Note: the PDK is modified. The flow below ran on IHP SG13G2 with a modified .lib file, in which the cells' delays, pin capacitances and power were randomly rescaled. The results are therefore not those of the original IHP SG13G2. The other PDK files (.lef, .gds, wire RC) are unchanged.

--- src/rtl/instr_cache_miss_ctrl_pkg.sv ---
// Shared types for the instruction-cache miss path: physical address,
// cache-line payload and the miss-controller state encoding.
package instr_cache_miss_ctrl_pkg;

  localparam int unsigned PADDR_W           = 32;
  localparam int unsigned ICACHE_LINE_BYTES = 16;
  localparam int unsigned ICACHE_LINE_W     = ICACHE_LINE_BYTES * 8;

  typedef logic [PADDR_W-1:0]       paddr_t;
  typedef logic [ICACHE_LINE_W-1:0] icache_data_entry_t;

  typedef enum logic [1:0] {
    IDLE = 2'd0,
    REQ  = 2'd1,
    RECV = 2'd2,
    FILL = 2'd3
  } icache_ctrl_state_t;

endpackage

--- src/rtl/instr_cache_line_buf.sv ---
// Line buffer that assembles memory response beats into a full cache line,
// beat 0 in the least significant bits.
module instr_cache_line_buf #(
  parameter int unsigned NUM_BEATS  = 4,
  parameter int unsigned BEAT_WIDTH = 32,
  parameter int unsigned IDX_W      = 2
) (
  input  logic                            i_clk,
  input  logic                            i_rst_n,
  input  logic                            i_we,
  input  logic                            i_clr,
  input  logic [IDX_W-1:0]                i_beat_idx,
  input  logic [BEAT_WIDTH-1:0]           i_beat_data,
  output logic [NUM_BEATS*BEAT_WIDTH-1:0] o_line
);

  localparam int unsigned LINE_W = NUM_BEATS * BEAT_WIDTH;

  logic [LINE_W-1:0] line_q;
  logic [LINE_W-1:0] line_d;

  // Clear wins over write so a new miss always starts from an empty line.
  always_comb begin
    line_d = line_q;
    if (i_clr) begin
      line_d = '0;
    end else if (i_we) begin
      for (int b = 0; b < NUM_BEATS; b++) begin
        if (i_beat_idx == IDX_W'(b)) begin
          line_d[b*BEAT_WIDTH +: BEAT_WIDTH] = i_beat_data;
        end
      end
    end
  end

  always_ff @(posedge i_clk or negedge i_rst_n) begin
    if (!i_rst_n) begin
      line_q <= '0;
    end else begin
      line_q <= line_d;
    end
  end

  assign o_line = line_q;

endmodule

--- src/rtl/instr_cache_miss_ctrl.sv ---
// Instruction-cache miss controller: issues one line-aligned memory read per
// miss, assembles the response beats and strobes the line into the cache.
module instr_cache_miss_ctrl
  import instr_cache_miss_ctrl_pkg::*;
#(
  parameter int unsigned CACHELINE_SIZE      = 16,
  parameter int unsigned CACHELINE_SIZE_BITS = 4,
  parameter int unsigned BEAT_WIDTH          = 32
) (
  input  logic                          i_clk,
  input  logic                          i_rst_n,
  input  logic                          i_miss,
  input  logic [PADDR_W-1:0]            i_miss_paddr,
  output logic                          o_miss_busy,
  output logic                          o_miss_done,
  input  logic                          i_flush,
  output logic                          o_mem_req,
  output logic [PADDR_W-1:0]            o_mem_paddr,
  input  logic                          i_mem_ack,
  input  logic                          i_mem_resp_valid,
  input  logic [BEAT_WIDTH-1:0]         i_mem_resp_data,
  output logic                          o_fill,
  output logic [PADDR_W-1:0]            o_fill_paddr,
  output logic [CACHELINE_SIZE*8-1:0]   o_fill_data,
  input  logic [31:0]                   i_log_fd
);

  localparam int unsigned LINE_W    = CACHELINE_SIZE * 8;
  localparam int unsigned NUM_BEATS = LINE_W / BEAT_WIDTH;
  localparam int unsigned CNT_W     = (NUM_BEATS > 1) ? $clog2(NUM_BEATS) : 1;
  localparam logic [CNT_W-1:0] LAST_BEAT = CNT_W'(NUM_BEATS - 1);
  localparam paddr_t OFFSET_MASK =
    paddr_t'((64'd1 << CACHELINE_SIZE_BITS) - 64'd1);

  icache_ctrl_state_t state_q, state_d;
  paddr_t             addr_q, addr_d;
  logic [CNT_W-1:0]   cnt_q, cnt_d;
  logic               discard_q, discard_d;
  logic               buf_we;
  logic               buf_clr;

  always_ff @(posedge i_clk or negedge i_rst_n) begin
    if (!i_rst_n) begin
      state_q   <= IDLE;
      addr_q    <= '0;
      cnt_q     <= '0;
      discard_q <= 1'b0;
    end else begin
      state_q   <= state_d;
      addr_q    <= addr_d;
      cnt_q     <= cnt_d;
      discard_q <= discard_d;
    end
  end

  // A flushed transaction still drains every beat so the memory side stays in
  // step; only the final fill strobe is dropped.
  always_comb begin
    state_d   = state_q;
    addr_d    = addr_q;
    cnt_d     = cnt_q;
    discard_d = discard_q;
    buf_we    = 1'b0;
    buf_clr   = 1'b0;
    case (state_q)
      IDLE: begin
        if (i_miss && !i_flush) begin
          addr_d  = i_miss_paddr & ~OFFSET_MASK;
          cnt_d   = '0;
          buf_clr = 1'b1;
          state_d = REQ;
        end
      end
      REQ: begin
        if (i_flush) discard_d = 1'b1;
        if (i_mem_ack) begin
          cnt_d   = '0;
          state_d = RECV;
        end
      end
      RECV: begin
        if (i_flush) discard_d = 1'b1;
        if (i_mem_resp_valid) begin
          buf_we = 1'b1;
          if (cnt_q == LAST_BEAT) begin
            cnt_d   = '0;
            state_d = FILL;
          end else begin
            cnt_d = cnt_q + CNT_W'(1);
          end
        end
      end
      FILL: begin
        discard_d = 1'b0;
        state_d   = IDLE;
      end
      default: state_d = IDLE;
    endcase
  end

  instr_cache_line_buf #(
    .NUM_BEATS  (NUM_BEATS),
    .BEAT_WIDTH (BEAT_WIDTH),
    .IDX_W      (CNT_W)
  ) u_line_buf (
    .i_clk       (i_clk),
    .i_rst_n     (i_rst_n),
    .i_we        (buf_we),
    .i_clr       (buf_clr),
    .i_beat_idx  (cnt_q),
    .i_beat_data (i_mem_resp_data),
    .o_line      (o_fill_data)
  );

  assign o_miss_busy  = (state_q != IDLE);
  assign o_mem_req    = (state_q == REQ);
  assign o_mem_paddr  = addr_q;
  assign o_fill_paddr = addr_q;
  assign o_fill       = (state_q == FILL) && !discard_q && !i_flush;
  assign o_miss_done  = o_fill;

`ifndef SYNTHESIS
  always_ff @(posedge i_clk) begin
    if (o_fill && (i_log_fd != 32'd0)) begin
      $display("icache fill paddr=%h data=%h", o_fill_paddr, o_fill_data);
    end
  end
`endif

endmodule

--- config.mk ---
export PLATFORM = ihp-sg13g2
export DESIGN_NAME = instr_cache_miss_ctrl
export DESIGN_NICKNAME = d
export VERILOG_FILES = /design/src/rtl/instr_cache_miss_ctrl_pkg.sv /design/src/rtl/instr_cache_line_buf.sv /design/src/rtl/instr_cache_miss_ctrl.sv
export SDC_FILE = /design/constraint.sdc
export NUM_CORES = 1
export LEC_CHECK = 0
export ABC_AREA = 0
export BUFFER_PORTS_ARGS = -buffer_cell sg13g2_buf_2
export CORE_ASPECT_RATIO = 1.2
export CORE_UTILIZATION = 46
export DETAILED_ROUTE_END_ITERATION = 10
export GPL_ROUTABILITY_DRIVEN = 0
export HOLD_SLACK_MARGIN = 0.06
export LIB_FILES = /design/modified/sg13g2_stdcell_typ_1p20V_25C.lib
export PLACE_DENSITY = 0.83
export SLEW_MARGIN = 20
export SYNTH_ARGS = -nofsm -noshare
export SYNTH_HDL_FRONTEND = slang
export SYNTH_HIERARCHICAL = 1
export SYNTH_SLANG_ARGS = --single-unit
--- constraint.sdc ---
create_clock -name i_clk -period 1.5 [get_ports i_clk]
set_clock_uncertainty 0.2 [all_clocks]
set_input_delay 0.075 -clock i_clk [delete_from_list [all_inputs] [get_ports i_clk]]
set_output_delay 0.075 -clock i_clk [all_outputs]
set_load 0.02 [all_outputs]
--- ihp-sg13g2_excerpts/config.mk ---
# From ihp-sg13g2/config.mk (excerpt)
# The design's config.mk overrides what is set with ?=.
export DONT_USE_CELLS += \
sg13g2_lgcp_1 \
sg13g2_sighold \
sg13g2_slgcp_1 \
sg13g2_dfrbp_2
export IO_PLACER_V ?= Metal2
export IO_PLACER_H ?= Metal3
export MIN_ROUTING_LAYER    ?= Metal2
export MAX_ROUTING_LAYER    ?= Metal5
--- ihp-sg13g2_excerpts/tech.lef ---
# From ihp-sg13g2/lef/sg13g2_tech.lef (excerpt)
LAYER Metal1
  TYPE ROUTING ;
  DIRECTION HORIZONTAL ;
  PITCH 0.42 ;
  WIDTH 0.16 ;
END Metal1
LAYER Metal2
  TYPE ROUTING ;
  DIRECTION VERTICAL ;
  PITCH 0.48 ;
  WIDTH 0.20 ;
END Metal2
LAYER Metal3
  TYPE ROUTING ;
  DIRECTION HORIZONTAL ;
  PITCH 0.42 ;
  WIDTH 0.20 ;
END Metal3
LAYER Metal4
  TYPE ROUTING ;
  DIRECTION VERTICAL ;
  PITCH 0.48 ;
  WIDTH 0.20 ;
END Metal4
LAYER Metal5
  TYPE ROUTING ;
  DIRECTION HORIZONTAL ;
  PITCH 0.42 ;
  WIDTH 0.20 ;
END Metal5
# From ihp-sg13g2/lef/sg13g2_stdcell.lef (excerpt)
SITE CoreSite
  CLASS CORE ;
  SIZE 0.48 BY 3.78 ;
END CoreSite
--- ihp-sg13g2_excerpts/setRC.tcl ---
# From ihp-sg13g2/setRC.tcl (excerpt)
# Resistance in kohm and capacitance in pF, per um of wire. Final timing uses extracted values instead.
set_layer_rc -layer Metal2 -resistance 2.53519E-03 -capacitance 1.69121E-04
set_layer_rc -layer Metal3 -resistance 1.54329E-03 -capacitance 1.82832E-04
set_layer_rc -layer Metal4 -resistance 6.31424E-04 -capacitance 1.66454E-04
set_layer_rc -layer Metal5 -resistance 6.84051E-04 -capacitance 8.57431E-05
set_wire_rc -signal -resistance 2.07259E-03 -capacitance 1.73072E-04
set_wire_rc -clock -resistance 2.48603E-03 -capacitance 1.44812E-04
--- ihp-sg13g2_excerpts/modified/cells.lib ---
/* Modified .lib (not the original IHP SG13G2 values) */
/* An excerpt, not the whole library; the values are the modified ones that the flow read. Cells:
   for some kinds of gate, the type with the most total area after synthesis of run 1. It also
   covers part of the worst setup path after synthesis of run 1. Delay tables are given for some
   arcs of that path, cut to the rows and columns near its slews and loads. The other tables are
   samples, cut to their first index points. Everything else is left out. */
/* /design/modified/sg13g2_stdcell_typ_1p20V_25C.lib (modified) */
library (sg13g2_stdcell_typ_1p20V_25C) {
  delay_model : table_lookup;
  capacitive_load_unit (1,pf);
  leakage_power_unit : "1pW";
  time_unit : "1ns";
  voltage_unit : "1V";
  nom_voltage : 1.2;
  power_lut_template (POWER_7x7ds1) {
    variable_1 : input_transition_time;
    variable_2 : total_output_net_capacitance;
  }
  lu_table_template (TIMING_DELAY_7x7ds1) {
    variable_1 : input_net_transition;
    variable_2 : total_output_net_capacitance;
  }
  power_lut_template (passive_POWER_7x1ds1) {
    variable_1 : input_transition_time;
  }
  cell (sg13g2_a21oi_1) {
    area : 9.072;
    cell_leakage_power : 62.9624;
    pin (Y) {
      direction : "output";
      function : "!((A1*A2)+B1)";
      timing () {
        related_pin : "A1";
        timing_sense : negative_unate;
        timing_type : combinational;
        cell_rise (TIMING_DELAY_7x7ds1) {
          index_1 ("0.0186, 0.0966, 0.174");
          index_2 ("0.001, 0.0234");
          values ( \
            "0.0586378, 0.223379", \
            "0.0908097, 0.263952", \
            "0.108421, 0.298065" \
          );
        }
      }
    }
    pin (A1) {
      direction : "input";
      capacitance : 0.00277281;
      rise_capacitance : 0.00274705;
      fall_capacitance : 0.00279857;
    }
    pin (A2) {
      direction : "input";
      capacitance : 0.00280553;
      rise_capacitance : 0.00284815;
      fall_capacitance : 0.00276291;
    }
    pin (B1) {
      direction : "input";
      capacitance : 0.00264803;
      rise_capacitance : 0.0027129;
      fall_capacitance : 0.00258317;
    }
  }
  cell (sg13g2_buf_16) {
    area : 45.36;
    cell_leakage_power : 1094.46;
    pin (X) {
      direction : "output";
      function : "A";
    }
    pin (A) {
      direction : "input";
      capacitance : 0.0132989;
      rise_capacitance : 0.0135219;
      fall_capacitance : 0.0130759;
    }
  }
  cell (sg13g2_buf_4) {
    area : 14.5152;
    pin (X) {
      direction : "output";
      function : "A";
      timing () {
        related_pin : "A";
        timing_sense : positive_unate;
        timing_type : combinational;
        cell_rise (TIMING_DELAY_7x7ds1) {
          index_1 ("0.0186, 0.0966");
          index_2 ("0.001, 0.0936");
          values ( \
            "0.0637764, 0.131825", \
            "0.101306, 0.170419" \
          );
        }
      }
    }
    pin (A) {
      direction : "input";
      capacitance : 0.00288768;
      rise_capacitance : 0.00301018;
      fall_capacitance : 0.00276519;
    }
  }
  cell (sg13g2_dfrbpq_1) {
    area : 48.9888;
    cell_leakage_power : 382.887;
    pin (Q) {
      direction : "output";
      function : "IQ";
      timing () {
        related_pin : "CLK";
        timing_sense : non_unate;
        timing_type : rising_edge;
        cell_rise (TIMING_DELAY_7x7ds1) {
          index_1 ("0.0186, 0.0966");
          index_2 ("0.001, 0.0234");
          values ( \
            "0.128176, 0.181676", \
            "0.158984, 0.212956" \
          );
        }
      }
    }
    pin (CLK) {
      direction : "input";
      capacitance : 0.00285277;
      rise_capacitance : 0.00305843;
      fall_capacitance : 0.00261283;
      internal_power () {
        rise_power (passive_POWER_7x1ds1) {
          index_1 ("0.0186, 0.0966");
          values ( \
            "0.0107154, 0.0103407" \
          );
        }
      }
    }
    pin (D) {
      direction : "input";
      capacitance : 0.00146221;
      rise_capacitance : 0.00145182;
      fall_capacitance : 0.00147261;
    }
    pin (RESET_B) {
      direction : "input";
      capacitance : 0.00523926;
      rise_capacitance : 0.00524949;
      fall_capacitance : 0.00523073;
    }
    ff (IQ,IQN) {
      clear : "RESET_B'";
      clocked_on : "CLK";
      next_state : "D";
    }
  }
  cell (sg13g2_inv_1) {
    area : 5.4432;
    cell_leakage_power : 31.5016;
    pin (Y) {
      direction : "output";
      function : "!(A)";
      timing () {
        related_pin : "A";
        timing_sense : negative_unate;
        timing_type : combinational;
        cell_fall (TIMING_DELAY_7x7ds1) {
          index_1 ("0.0186, 0.0966");
          index_2 ("0.001, 0.0234");
          values ( \
            "0.0182931, 0.0663763", \
            "0.0365095, 0.108422" \
          );
        }
      }
    }
    pin (A) {
      direction : "input";
      capacitance : 0.00286745;
      rise_capacitance : 0.0029192;
      fall_capacitance : 0.00281571;
    }
  }
  cell (sg13g2_mux2_1) {
    area : 18.144;
    cell_leakage_power : 118.243;
    pin (X) {
      direction : "output";
      function : "(!S*A0)+(S*A1)";
      timing () {
        related_pin : "A0";
        timing_sense : positive_unate;
        timing_type : combinational;
        cell_rise (TIMING_DELAY_7x7ds1) {
          index_1 ("0.0186, 0.0966");
          index_2 ("0.001, 0.0234");
          values ( \
            "0.0629876, 0.119291", \
            "0.0913016, 0.14787" \
          );
        }
      }
      internal_power () {
        related_pin : "S";
        rise_power (POWER_7x7ds1) {
          index_1 ("0.0186, 0.0966");
          index_2 ("0.001, 0.0234");
          values ( \
            "0.00889523, 0.00926822", \
            "0.00880572, 0.0091598" \
          );
        }
      }
    }
    pin (A0) {
      direction : "input";
      capacitance : 0.00225225;
      rise_capacitance : 0.00228664;
      fall_capacitance : 0.00221784;
    }
    pin (A1) {
      direction : "input";
      capacitance : 0.00233653;
      rise_capacitance : 0.00237079;
      fall_capacitance : 0.00230228;
    }
    pin (S) {
      direction : "input";
      capacitance : 0.00409075;
      rise_capacitance : 0.00412824;
      fall_capacitance : 0.00405326;
    }
  }
  cell (sg13g2_nand2b_2) {
    area : 14.5152;
    pin (Y) {
      direction : "output";
      function : "!(!A_N*B)";
      timing () {
        related_pin : "A_N";
        timing_sense : positive_unate;
        timing_type : combinational;
        cell_fall (TIMING_DELAY_7x7ds1) {
          index_1 ("0.0186, 0.0966");
          index_2 ("0.001, 0.0468, 0.078");
          values ( \
            "0.111162, 0.248468, 0.336566", \
            "0.161551, 0.299153, 0.387365" \
          );
        }
      }
    }
    pin (A_N) {
      direction : "input";
      capacitance : 0.00167176;
      rise_capacitance : 0.00169639;
      fall_capacitance : 0.00164713;
    }
    pin (B) {
      direction : "input";
      capacitance : 0.0042679;
      rise_capacitance : 0.00433837;
      fall_capacitance : 0.00419743;
    }
  }
  cell (sg13g2_nand3b_1) {
    area : 12.7008;
    cell_leakage_power : 84.7501;
    pin (Y) {
      direction : "output";
      function : "!(!A_N*B*C)";
      internal_power () {
        related_pin : "C";
        rise_power (POWER_7x7ds1) {
          index_1 ("0.0186, 0.0966, 0.174");
          index_2 ("0.001, 0.0234");
          values ( \
            "0.00200062, 0.00201454", \
            "0.00183338, 0.00192959", \
            "0.00188718, 0.00188133" \
          );
        }
      }
    }
    pin (A_N) {
      direction : "input";
      capacitance : 0.00168915;
      rise_capacitance : 0.00171192;
      fall_capacitance : 0.00166637;
    }
    pin (B) {
      direction : "input";
      capacitance : 0.00225955;
      rise_capacitance : 0.00233988;
      fall_capacitance : 0.00217921;
    }
    pin (C) {
      direction : "input";
      capacitance : 0.00227228;
      rise_capacitance : 0.00236447;
      fall_capacitance : 0.00218008;
    }
  }
  cell (sg13g2_nor2b_1) {
    area : 9.072;
    cell_leakage_power : 78.1548;
    pin (Y) {
      direction : "output";
      function : "!(A+!B_N)";
      timing () {
        related_pin : "A";
        timing_sense : negative_unate;
        timing_type : combinational;
        cell_rise (TIMING_DELAY_7x7ds1) {
          index_1 ("0.0186, 0.0966, 0.174");
          index_2 ("0.001, 0.0234, 0.039");
          values ( \
            "0.0279044, 0.13279, 0.204022", \
            "0.0460207, 0.160654, 0.231978", \
            "0.0557869, 0.187074, 0.259522" \
          );
        }
      }
    }
    pin (A) {
      direction : "input";
      capacitance : 0.00207567;
      rise_capacitance : 0.00212814;
      fall_capacitance : 0.0020232;
    }
    pin (B_N) {
      direction : "input";
      capacitance : 0.00160881;
      rise_capacitance : 0.00163025;
      fall_capacitance : 0.00158738;
    }
  }
  cell (sg13g2_o21ai_1) {
    area : 9.072;
    cell_leakage_power : 68.3856;
    pin (Y) {
      direction : "output";
      function : "!((A1+A2)*B1)";
      timing () {
        related_pin : "A1";
        timing_sense : negative_unate;
        timing_type : combinational;
        cell_rise (TIMING_DELAY_7x7ds1) {
          index_1 ("0.0186, 0.0966, 0.174");
          index_2 ("0.001, 0.0234");
          values ( \
            "0.0802098, 0.268352", \
            "0.114418, 0.307238", \
            "0.136661, 0.340518" \
          );
        }
      }
    }
    pin (A1) {
      direction : "input";
      capacitance : 0.00289953;
      rise_capacitance : 0.00297919;
      fall_capacitance : 0.00281987;
    }
    pin (A2) {
      direction : "input";
      capacitance : 0.00287292;
      rise_capacitance : 0.00303368;
      fall_capacitance : 0.00271215;
    }
    pin (B1) {
      direction : "input";
      capacitance : 0.00276028;
      rise_capacitance : 0.00283767;
      fall_capacitance : 0.00268289;
    }
  }
  cell (sg13g2_or2_1) {
    area : 9.072;
    cell_leakage_power : 64.3412;
    pin (X) {
      direction : "output";
      function : "(A+B)";
      timing () {
        related_pin : "B";
        timing_sense : positive_unate;
        timing_type : combinational;
        cell_rise (TIMING_DELAY_7x7ds1) {
          index_1 ("0.0186, 0.0966");
          index_2 ("0.001, 0.0234, 0.039");
          values ( \
            "0.0652384, 0.14727, 0.201426", \
            "0.107956, 0.190859, 0.245199" \
          );
        }
      }
    }
    pin (A) {
      direction : "input";
      capacitance : 0.00185156;
      rise_capacitance : 0.00184448;
      fall_capacitance : 0.00185864;
    }
    pin (B) {
      direction : "input";
      capacitance : 0.00172284;
      rise_capacitance : 0.00176172;
      fall_capacitance : 0.00168395;
    }
  }
  cell (sg13g2_tielo) {
    area : 7.2576;
    cell_leakage_power : 30.081;
    pin (L_LO) {
      direction : "output";
      function : "0";
    }
  }
}
The following results are with the modified .lib, not the original.
-- Cells and area after synthesis of run 1, for the excerpt's cell types
- cells by type (cell ; count ; area of all instances (um^2)):
    dfrbpq_1 ; 161 ; 7887.2
    nand3b_1 ; 98 ; 1244.7
    mux2_1 ; 61 ; 1106.8
    o21ai_1 ; 98 ; 889.1
    nor2b_1 ; 66 ; 598.8
    buf_16 ; 12 ; 544.3
    nand2b_2 ; 14 ; 203.2
    buf_4 ; 12 ; 174.2
    inv_1 ; 6 ; 32.7
    a21oi_1 ; 3 ; 27.2
    or2_1 ; 2 ; 18.1
    tielo ; 1 ; 7.3
    other types (12) ; 100 ; 970.6
    total ; 634 ; 13704.1

-- Worst setup path after synthesis of run 1, arc by arc
Ideal clock, no wire load.
- path type: register to register
- launch clock arrival: 0.0000 ns
- arc by arc (cell ; pins ; edges ; input slew (ns) ; fanout ; output load (pF) ; cell delay (ns)):
    dfrbpq_1 ; CLK to Q ; rise to rise ; 0.0000 ; 1 ; 0.0030 ; 0.1256
    buf_4 ; A to X ; rise to rise ; 0.0204 ; 10 ; 0.0232 ; 0.0810
    or2_1 ; B to X ; rise to rise ; 0.0363 ; 3 ; 0.0247 ; 0.1616
    or2_1 ; A to X ; rise to rise ; 0.1358 ; 2 ; 0.0051 ; 0.1473
    buf_4 ; A to X ; rise to rise ; 0.0440 ; 10 ; 0.0402 ; 0.1049
    buf_4 ; A to X ; rise to rise ; 0.0513 ; 10 ; 0.0401 ; 0.1084
    inv_1 ; A to Y ; rise to fall ; 0.0514 ; 1 ; 0.0066 ; 0.0404
    buf_8 ; A to X ; fall to fall ; 0.0300 ; 3 ; 0.0186 ; 0.0672
    buf_16 ; A to X ; fall to fall ; 0.0207 ; 10 ; 0.0422 ; 0.0643
    buf_16 ; A to X ; fall to fall ; 0.0215 ; 10 ; 0.0186 ; 0.0609
    nand2b_2 ; A_N to Y ; fall to fall ; 0.0177 ; 3 ; 0.0084 ; 0.1326
    o21ai_1 ; A1 to Y ; fall to rise ; 0.0539 ; 1 ; 0.0014 ; 0.0995
- arrival time: 1.1939 ns
- data required time: 1.1930 ns
- slack: -0.0008 ns

The following results are with the modified .lib, not the original.
==> reports/metrics.csv, run 1 <==
metric,value,unit
firstDrtPassIters,4,
rsz0062_at_grt,no,
clk_path_buf_depth,3,
crit_required,1.50,ns
crit_slowest_cell,dlygate4sd3_1,
violations,max-fanout violations,
critPathBufInv,7,
die_w,193,µm
synthFlopType,dfrbpq_1,
wl_metal2,20100,µm
slew_headroom,91.6,%
crit_path_max_fanout,8,
drv_cap,0,
drt-total-wl,34400,µm
cts_buffers,49,
h-tree-depth,5,
cts_sinks,161,
slew_viol_final,0,
dr_total_vias,6419,
core,0.0291,mm²
worstSetupPathType,input pin to flop,
post-route-period-util,95.4,%
diodes,0,
yosys.area.top_type,dfrbpq_1,
grt-ovfl-total,0,
die_h,224,µm
clock_latency,0.29,ns
hold_ws,0.0614,ns
area_growth,36.9,%
viasPerCell,5.97,
yosys-top-cells-area,"dfrbpq_1 (58%), nand3b_1 (9.1%), mux2_1 (8.1%), o21ai_1 (6.5%), nor2b_1 (4.4%)",
wl_metal4,1240,µm
crit_path_end_kind,flop,
report.final.setup_viol,0,
synth_warnings,4,
antenna_found_initial,0,
status,"finished, violations left",
drc,0,
root_buffer,buf_8,
final_antenna_net_count,0,
avgSynthCellArea,21.6,µm²
period_minus_slack,1.43,ns
drive_above_1_share,32.6,%
layout_commonest_cell,buf_2,
place.detailed.hpwl,23400,µm
start_kind,input pin,
grt_max_degree,17,
dr.first_iter.drc_count,415,
crit_top_cell,buf_2,
ys_ff_latch,161,
tightest_slew,0.211,ns
fp-row-count,49,
ios,298,
grt_first_pass_wirelength,50300,µm
nNetsFinal,1178,
hold_class,flop to flop,
initial_core_util,47.1,%
synthDistinctLibCells,24,
vdd_ir_drop_max,8.45,mV
die_area,0.0431,mm²
hold_violations,0,
netlist.area_leader.share,57.6,%
port_buffers,253,
track_usage,10.3,%
syn_area,0.0137,mm²
fmax,0.699,GHz
drv_fanout,1,
leakage,0.491,µW
clk_pin_slew,0.02,ns
cts_tree,built,
fillers,1280,
crit_family,buffers and inverters,
avgRoutedWirePerCell,32.0,µm
slowest_delay,0.33,ns
critPathArrivalTime,1.44,ns
syn_inst,634,
grt_pass1_vias,6471,
ys_seq_area_share,57.6,%
crit_chain,dlygate4sd3_1 -> buf_2 -> nand2b_1 -> or2_1 -> inv_1 -> buf_4 -> buf_2 -> buf_2 -> buf_1 -> nor2b_1 -> mux2_1,
tns,0,ns
wl_metal3,13000,µm
most-common-layout-cells,"buf_2 (275), dfrbpq_1 (160), buf_1 (99)",
tap-cell-count,0,
power_density,896,mW/mm²
[worst paths after layout]
kind / from / to / slack, ns / cells after the start
min in group asynchronous: i_rst_n / o_fill_paddr[13]$_DFFE_PN0P_ / 0.18 / 3
max in group asynchronous: i_rst_n / u_line_buf/o_line[88]$_DFFE_PN0P_ / 0.50 / 5
min: o_fill_paddr[30]$_DFFE_PN0P_ / o_fill_paddr[30]$_DFFE_PN0P_ / 0.06 / 1
min reg2reg: o_fill_paddr[30]$_DFFE_PN0P_ / o_fill_paddr[30]$_DFFE_PN0P_ / 0.06 / 1
max reg2reg: state_q[1]$_DFFE_PN0P_ / u_line_buf/o_line[29]$_DFFE_PN0P_ / 0.08 / 9
max: i_flush / u_line_buf/o_line[29]$_DFFE_PN0P_ / 0.07 / 11
[registers in the layout, summed over array words and instances, names as in the netlist]
| register | flops |
|---|---|
| cnt_q | 2 |
| discard_q | 1 |
| o_fill_paddr | 28 |
| state_q | 2 |
| u_line_buf/o_line | 128 |
[layer usage]
metal / part of all wire [%] / global-route usage, % / up-vias
Metal5: 0 / 0 / -
Metal4: 3.6 / 0.271 / 0
Metal3: 38 / 13.7 / 170
Metal2: 59 / 28.8 / 3099
Metal1: - / - / 3150
[what timing repair did]
| item | 4_1_cts | 5_1_grt |
|---|---|---|
| endpoints found under the hold margin | 199 | 5 |
| setup buffers | 0 | 5 |
| resized for setup | 0 | 20 |
| hold buffers | 90 | 5 |
| endpoints found under the setup margin | 0 | 65 |
[cells in the mapped netlist, types with 2 or more instances]
cell type  number
buf_1          38
nor3_1          3
nand2b_1       20
a22oi_1         2
buf_16         12
o21ai_1        98
buf_8           9
nand2_1         4
a21oi_1         3
nand2b_2       14
buf_2          18
dfrbpq_1      161
buf_4          12
or2_1           2
nor2_1          2
mux2_1         61
nand3b_1       98
inv_1           6
nor2b_1        66
[cell families (layout without fill, tap and decap cells)]
group	count (synthesis)	count (layout)	share of synthesized area [%]
simple gates	212	212	17.1
flops	161	161	57.6
compound gates	104	104	6.94
buf+inv	95	529	10.2
mux	61	61	8.08
other cells	1	8	0.0530
[final cells by class]
cell class | instances | area (µm²) | share of cell area, %
Clock buffer | 50 | 1520 | 8.10
Inverter | 6 | 32.7 | 0.174
Multi-Input combinational cell | 377 | 4440 | 23.7
Sequential cell | 161 | 7890 | 42.1
Tie cell | 8 | 58.1 | 0.310
Timing Repair Buffer | 473 | 4820 | 25.7
[metrics by stage]
| step | instance area [µm²] | power [µW] | worst slack (ns) | cells | utilization, % |
|---|---|---|---|---|---|
| final | 18800 | 16800 | 0.0685 | 1075 | 64.5 |
| after global routing | 18800 | 17400 | 0.00713 | 1075 | 64.5 |
| after CTS | 18600 | 16600 | 0.0141 | 1065 | 63.9 |
| after detailed placement | 15600 | 11800 | 0.0361 | 925 | 53.6 |
| after global placement | 15600 | 11700 | 0.0736 | 925 | 53.6 |
| after floorplan | 13800 | 10300 | 0.00362 | 641 | - |
[worst reg2reg max path: stages, from the launching register on]
cell	delay [ns]
dfrbpq_1	0.17
or2_1	0.15
or2_1	0.16
inv_1	0.05
buf_4	0.10
buf_2	0.10
buf_2	0.09
buf_1	0.14
nor2b_1	0.07
mux2_1	0.11
[report_power, final]
group	internal (µW)	total [µW]	switching, µW
registers	7330	7800	476
clock network	3300	4640	1340
logic	2090	4380	2290
total	12700	16800	4100
(Power assumes the default switching activity.)
==> run 2: changes to the inputs <==
==> constraint.sdc (replaced) <==
create_clock -name i_clk -period 1.5 [get_ports i_clk]
set_clock_uncertainty 0.2 [all_clocks]
set_input_delay 0.225 -clock i_clk [delete_from_list [all_inputs] [get_ports i_clk]]
set_output_delay 0.225 -clock i_clk [all_outputs]
set_load 0.02 [all_outputs]
The following results are with the modified .lib, not the original.
==> run 2 against run 1 <==
Net effect: the run still ends with max-fanout violations unresolved; global-route usage decreased by 0.47 points; combinational power decreased by 3%; sequential share of layout area increased by 1.0 points; maximum frequency about the same; worst setup slack got worse by 0.00052 ns; sequential cell count unchanged; clock-buffer cell count unchanged; worst hold slack got worse by 0.0023 ns.
==> reports/metrics.csv, run 2 (synthesis gave the netlist of run 1 again) <==
metric,value,unit
use_metal4,0.341,%
tightest_slew,0.205,ns
die_area,0.0431,mm²
start_kind,flop,
viasPerCell,5.87,
dr.first_iter.drc_count,337,
diodes,0,
root_buffer,buf_8,
violations,max-fanout violations,
clk_path_buf_depth,3,
crit_required,1.07,ns
h-tree-depth,5,
firstDrtPassIters,4,
hp-start,o_fill_paddr[30]$_DFFE_PN0P_,
metal3_usage,13.2,%
post-route-period-util,95.5,%
drv_fanout,1,
dr_total_vias,6189,
postCtsSetupRepairBufs,0,
drc,0,
antenna_found_initial,0,
cts_tree,built,
crit-reg2reg-launch,state_q[1]$_DFFE_PN0P_,
grt-ovfl-total,0,
fp-row-count,49,
grt_first_pass_wirelength,48500,µm
crit_path_end_kind,output pin,
drv_cap,0,
instances_no_fill,1055,
initial_core_util,47.1,%
die_h,224,µm
die_w,193,µm
setup_ws,0.0680,ns
final_antenna_net_count,0,
period_minus_slack,1.43,ns
clock_latency,0.29,ns
crit_slowest_cell,nor3_1,
fillers,1333,
switching_share,23.9,%
ios,298,
core,0.0291,mm²
critPathArrivalTime,1.01,ns
dp_cells,940,
tns,0,ns
hold_violations,0,
report.final.setup_viol,0,
most-common-layout-cells,"buf_2 (274), dfrbpq_1 (161), buf_1 (112)",
cts_sinks,161,
comb_power_share,25.7,%
crit_path_max_fanout,8,
worstSetupPathType,flop to output pin,
slowest_delay,0.16,ns
grt_pass1_vias,6353,
clkPwrFrac,27.5,%
rsz0062_at_grt,no,
largest_register_ffs,128,
crit_chain,buf_1 -> nand2_1 -> nor3_1 -> buf_2,
use_metal2,27.3,%
nNetsFinal,1158,
port_buffers,253,
leakage,0.497,µW
clk_pin_slew,0.02,ns
pwr-share-seq,46.8,%
cts_buffers,49,
vdd_ir_drop_max,7.94,mV
grt.busiest_layer,Metal2,
startpoint,state_q[1]$_DFFE_PN0P_,
status,"finished, violations left",
area_growth,33.5,%
power.internal,12700,µW
tap-cell-count,0,
hold_class,flop to flop,
avgRoutedWirePerCell,30.9,µm
layout_commonest_cell,buf_2,
drive_above_1_share,32.4,%
p_switching,3970,µW
drt-total-wl,32600,µm
final_util,62.9,%
slew_viol_final,0,
fmax,0.698,GHz
slew_headroom,91.8,%
grt_max_degree,17,
power_density,908,mW/mm²
power.total,16600,µW
place.detailed.hpwl,24000,µm
dp_slack,-0.0154,ns
track_usage,9.87,%
[run 2: cell count changes in the layout (fill, tap and decap cells not counted), moves of 2 or more]
cell,change
nand2b_1,+5
dlygate4sd3_1,-30
buf_1,+13
nand2b_2,-5
buf_4,-2
[run 2: repair_timing]
| item | in CTS | in global routing |
|---|---|---|
| hold buffers | 65 | 0 |
| hold endpoints to repair | 161 | 0 |
| endpoints found under the setup margin | 0 | 51 |
| gates resized for setup | 0 | 7 |
[run 2: cell type report]
type	instances	area (µm²)	share of cell area (%)
Sequential cell	161	7890	43.1
Inverter	6	34.5	0.188
Timing Repair Buffer	453	4390	24.0
Tie cell	8	58.1	0.317
Clock buffer	50	1520	8.30
Multi-Input combinational cell	377	4410	24.1
[run 2: per-layer routing]
| metal | vias up | wire length [µm] |
|---|---|---|
| Metal4 | 2 | 1070 |
| Metal5 | - | 13 |
| Metal2 | 2925 | 19000 |
| Metal1 | 3119 | - |
| Metal3 | 143 | 12400 |
[run 2: worst paths after layout]
kind | to | slack, ns | cells past startpoint
min in group asynchronous | u_line_buf/o_line[7]$_DFFE_PN0P_ | 0.29 | 2
setup reg to reg | u_line_buf/o_line[125]$_DFFE_PN0P_ | 0.12 | 8
hold reg to reg | o_fill_paddr[30]$_DFFE_PN0P_ | 0.06 | 1
max in group asynchronous | o_fill_paddr[25]$_DFFE_PN0P_ | 0.38 | 4
hold / removal | o_fill_paddr[30]$_DFFE_PN0P_ | 0.06 | 1
setup / recovery | o_miss_done | 0.07 | 4
[run 2: worst max-delay path, delay by kind of cell, from the launching register on]
| family | cells | cell delay, ns |
|---|---|---|
| flops | 1 | 0.15 |
| buf+inv | 2 | 0.29 |
| simple gates | 2 | 0.28 |
[run 2: through the flow]
step | hold slack (ns) | instance area [µm²]
final | 0.0591 | 18300
after global routing | 0.0711 | 18300
after CTS | 0.0603 | 18300
after detailed placement | 0.0539 | 15700
after global placement | 0.0532 | 15700
after floorplan | 0.0406 | 13800
[run 2: power by group through the flow]
| stage | Sequential (µW) | Combinational, µW | Clock (µW) |
|---|---|---|---|
| 2_1_floorplan | 8350 | 1970 | 0 |
| 3_3_place_gp | 7770 | 3990 | 0 |
| 3_5_place_dp | 7800 | 4100 | 0 |
| 5_1_grt | 7880 | 4550 | 4790 |
| 6_report | 7780 | 4270 | 4570 |
| 4_1_cts | 7770 | 4240 | 4600 |
==> run 3: changes to the inputs <==
--- a/config.mk
+++ b/config.mk
@@ -5,9 +5,9 @@
 export SDC_FILE = /design/constraint.sdc
 export NUM_CORES = 1
 export LEC_CHECK = 0
-export ABC_AREA = 0
 export BUFFER_PORTS_ARGS = -buffer_cell sg13g2_buf_2
 export CORE_ASPECT_RATIO = 1.2
+export CORE_MARGIN = 17
 export CORE_UTILIZATION = 46
 export DETAILED_ROUTE_END_ITERATION = 10
 export GPL_ROUTABILITY_DRIVEN = 0
The following results are with the modified .lib, not the original.
==> run 3 against run 2 <==
Net effect: the run still ends with max-fanout violations unresolved; critical path depth grew 4; sequential share of layout area increased by 0.081 points; clock power grew 1%; via count down 1.9%; design area is 0.19% lower; clock-buffer cell count unchanged; worst setup slack better by 0.011 ns; largest power group unchanged.
==> reports/metrics.csv, run 3 (synthesis gave the netlist of run 1 again) <==
metric,value,unit
switching_share,24.0,%
wl_metal2,18500,µm
drt-total-wl,31600,µm
fmax,0.704,GHz
antenna_found_initial,0,
drv_fanout,1,
grt-ovfl-total,0,
h-tree-depth,5,
post-route-period-util,94.8,%
place.detailed.hpwl,22700,µm
fillers,1312,
clk_pin_slew,0.02,ns
start_kind,flop,
drc,0,
dpl_cell_area,0.0157,mm²
period_minus_slack,1.42,ns
grt_pass1_vias,6184,
power.internal,12700,µW
nNetsFinal,1155,
power.total,16600,µW
grt_max_degree,17,
crit_required,1.49,ns
slew_viol_final,0,
die_h,223,µm
p_switching,4000,µW
dr.first_iter.drc_count,358,
violations,max-fanout violations,
largest_register_ffs,128,
leakage,0.500,µW
vdd_ir_drop_max,9.02,mV
status,"finished, violations left",
critPathArrivalTime,1.41,ns
comb_power_share,25.5,%
hold_violations,0,
clkPwrFrac,27.8,%
firstDrtPassIters,4,
clk_path_buf_depth,3,
port_buffers,253,
drv_cap,0,
clock_latency,0.29,ns
avgRoutedWirePerCell,30.0,µm
wl_metal4,1020,µm
final_antenna_net_count,0,
cts_sinks,161,
track_usage,9.74,%
core,0.0291,mm²
report.final.setup_viol,0,
crit_path_end_kind,flop,
most-common-layout-cells,"buf_2 (274), dfrbpq_1 (161), buf_1 (110)",
dr_total_vias,6069,
root_buffer,buf_8,
area_growth,33.3,%
tap-cell-count,0,
wl_metal3,12000,µm
layout_commonest_cell,buf_2,
postCtsSetupRepairBufs,0,
crit_path_max_fanout,8,
die_w,192,µm
drive_above_1_share,32.2,%
pwr-share-seq,46.8,%
initial_core_util,47.1,%
tightest_slew,0.208,ns
slew_headroom,91.7,%
power_density,912,mW/mm²
viasPerCell,5.77,
fp-row-count,49,
cts_buffers,49,
die_area,0.0427,mm²
worstSetupPathType,flop to flop,
final_area,0.0183,mm²
grt_first_pass_wirelength,46900,µm
ios,298,
hold_class,flop to flop,
diodes,0,
cts_tree,built,
[run 3: path summary, 6_finish.rpt]
path,start,end,slack [ns],depth (start not counted)
worst max-delay path,state_q[0]$_DFFE_PN0P_,u_line_buf/o_line[83]$_DFFE_PN0P_,0.08,8
min in group asynchronous,i_rst_n,u_line_buf/o_line[38]$_DFFE_PN0P_,0.37,3
worst min-delay path,o_fill_paddr[27]$_DFFE_PN0P_,o_fill_paddr[27]$_DFFE_PN0P_,0.06,1
worst min register to register,o_fill_paddr[27]$_DFFE_PN0P_,o_fill_paddr[27]$_DFFE_PN0P_,0.06,1
max in group asynchronous,i_rst_n,o_fill_paddr[29]$_DFFE_PN0P_,0.38,4
worst max register to register,state_q[0]$_DFFE_PN0P_,u_line_buf/o_line[83]$_DFFE_PN0P_,0.08,8
[run 3: stage by stage]
stage	hold slack (ns)	TNS, ns	instances	worst slack, ns	utilization, %
6_report	0.0600	0	1052	0.0785	62.8
5_1_grt	0.0703	0	1052	-0.000000555	62.8
3_5_place_dp	0.0518	-0.0146	937	-0.0127	53.9
3_3_place_gp	0.0517	0	937	0.0302	53.9
2_1_floorplan	0.0406	0	641	0.00362	-
4_1_cts	0.0614	0	1052	0.104	62.8
[run 3: cell type report]
class / count / area, µm² / share of cell area, %
inverter: 6 / 32.7 / 0.179
timing repair buffer: 450 / 4360 / 23.9
tie: 8 / 58.1 / 0.318
multi-input combinational: 377 / 4410 / 24.1
clock buffer: 50 / 1520 / 8.32
sequential: 161 / 7890 / 43.2
[run 3: power groups by stage]
stage	Combinational (µW)	Sequential (µW)	Clock, µW
2_1_floorplan	1970	8350	0
3_3_place_gp	3960	7770	0
3_5_place_dp	4060	7800	0
4_1_cts	4190	7770	4650
5_1_grt	4520	7890	4860
6_report	4240	7780	4620
[run 3: layer usage]
| layer | part of all wire [%] | GRT usage, % |
|---|---|---|
| Metal4 | 3.2 | 0.147 |
| Metal5 | 0.025 | 0 |
| Metal2 | 59 | 27.3 |
| Metal3 | 38 | 13.2 |
[run 3: critical path, cell delays in order, from the launching register on]
cell	delay [ns]
dfrbpq_1	0.17
or2_1	0.16
or2_1	0.15
inv_1	0.06
buf_2	0.13
buf_4	0.12
buf_1	0.11
nand3b_1	0.15
o21ai_1	0.07
[run 3: timing repair]
| item | CTS | global route |
|---|---|---|
| endpoints found under the hold margin | 163 | 0 |
| endpoints found under the setup margin | 0 | 1 |
| resized for setup | 0 | 2 |
| hold buffers | 65 | 0 |
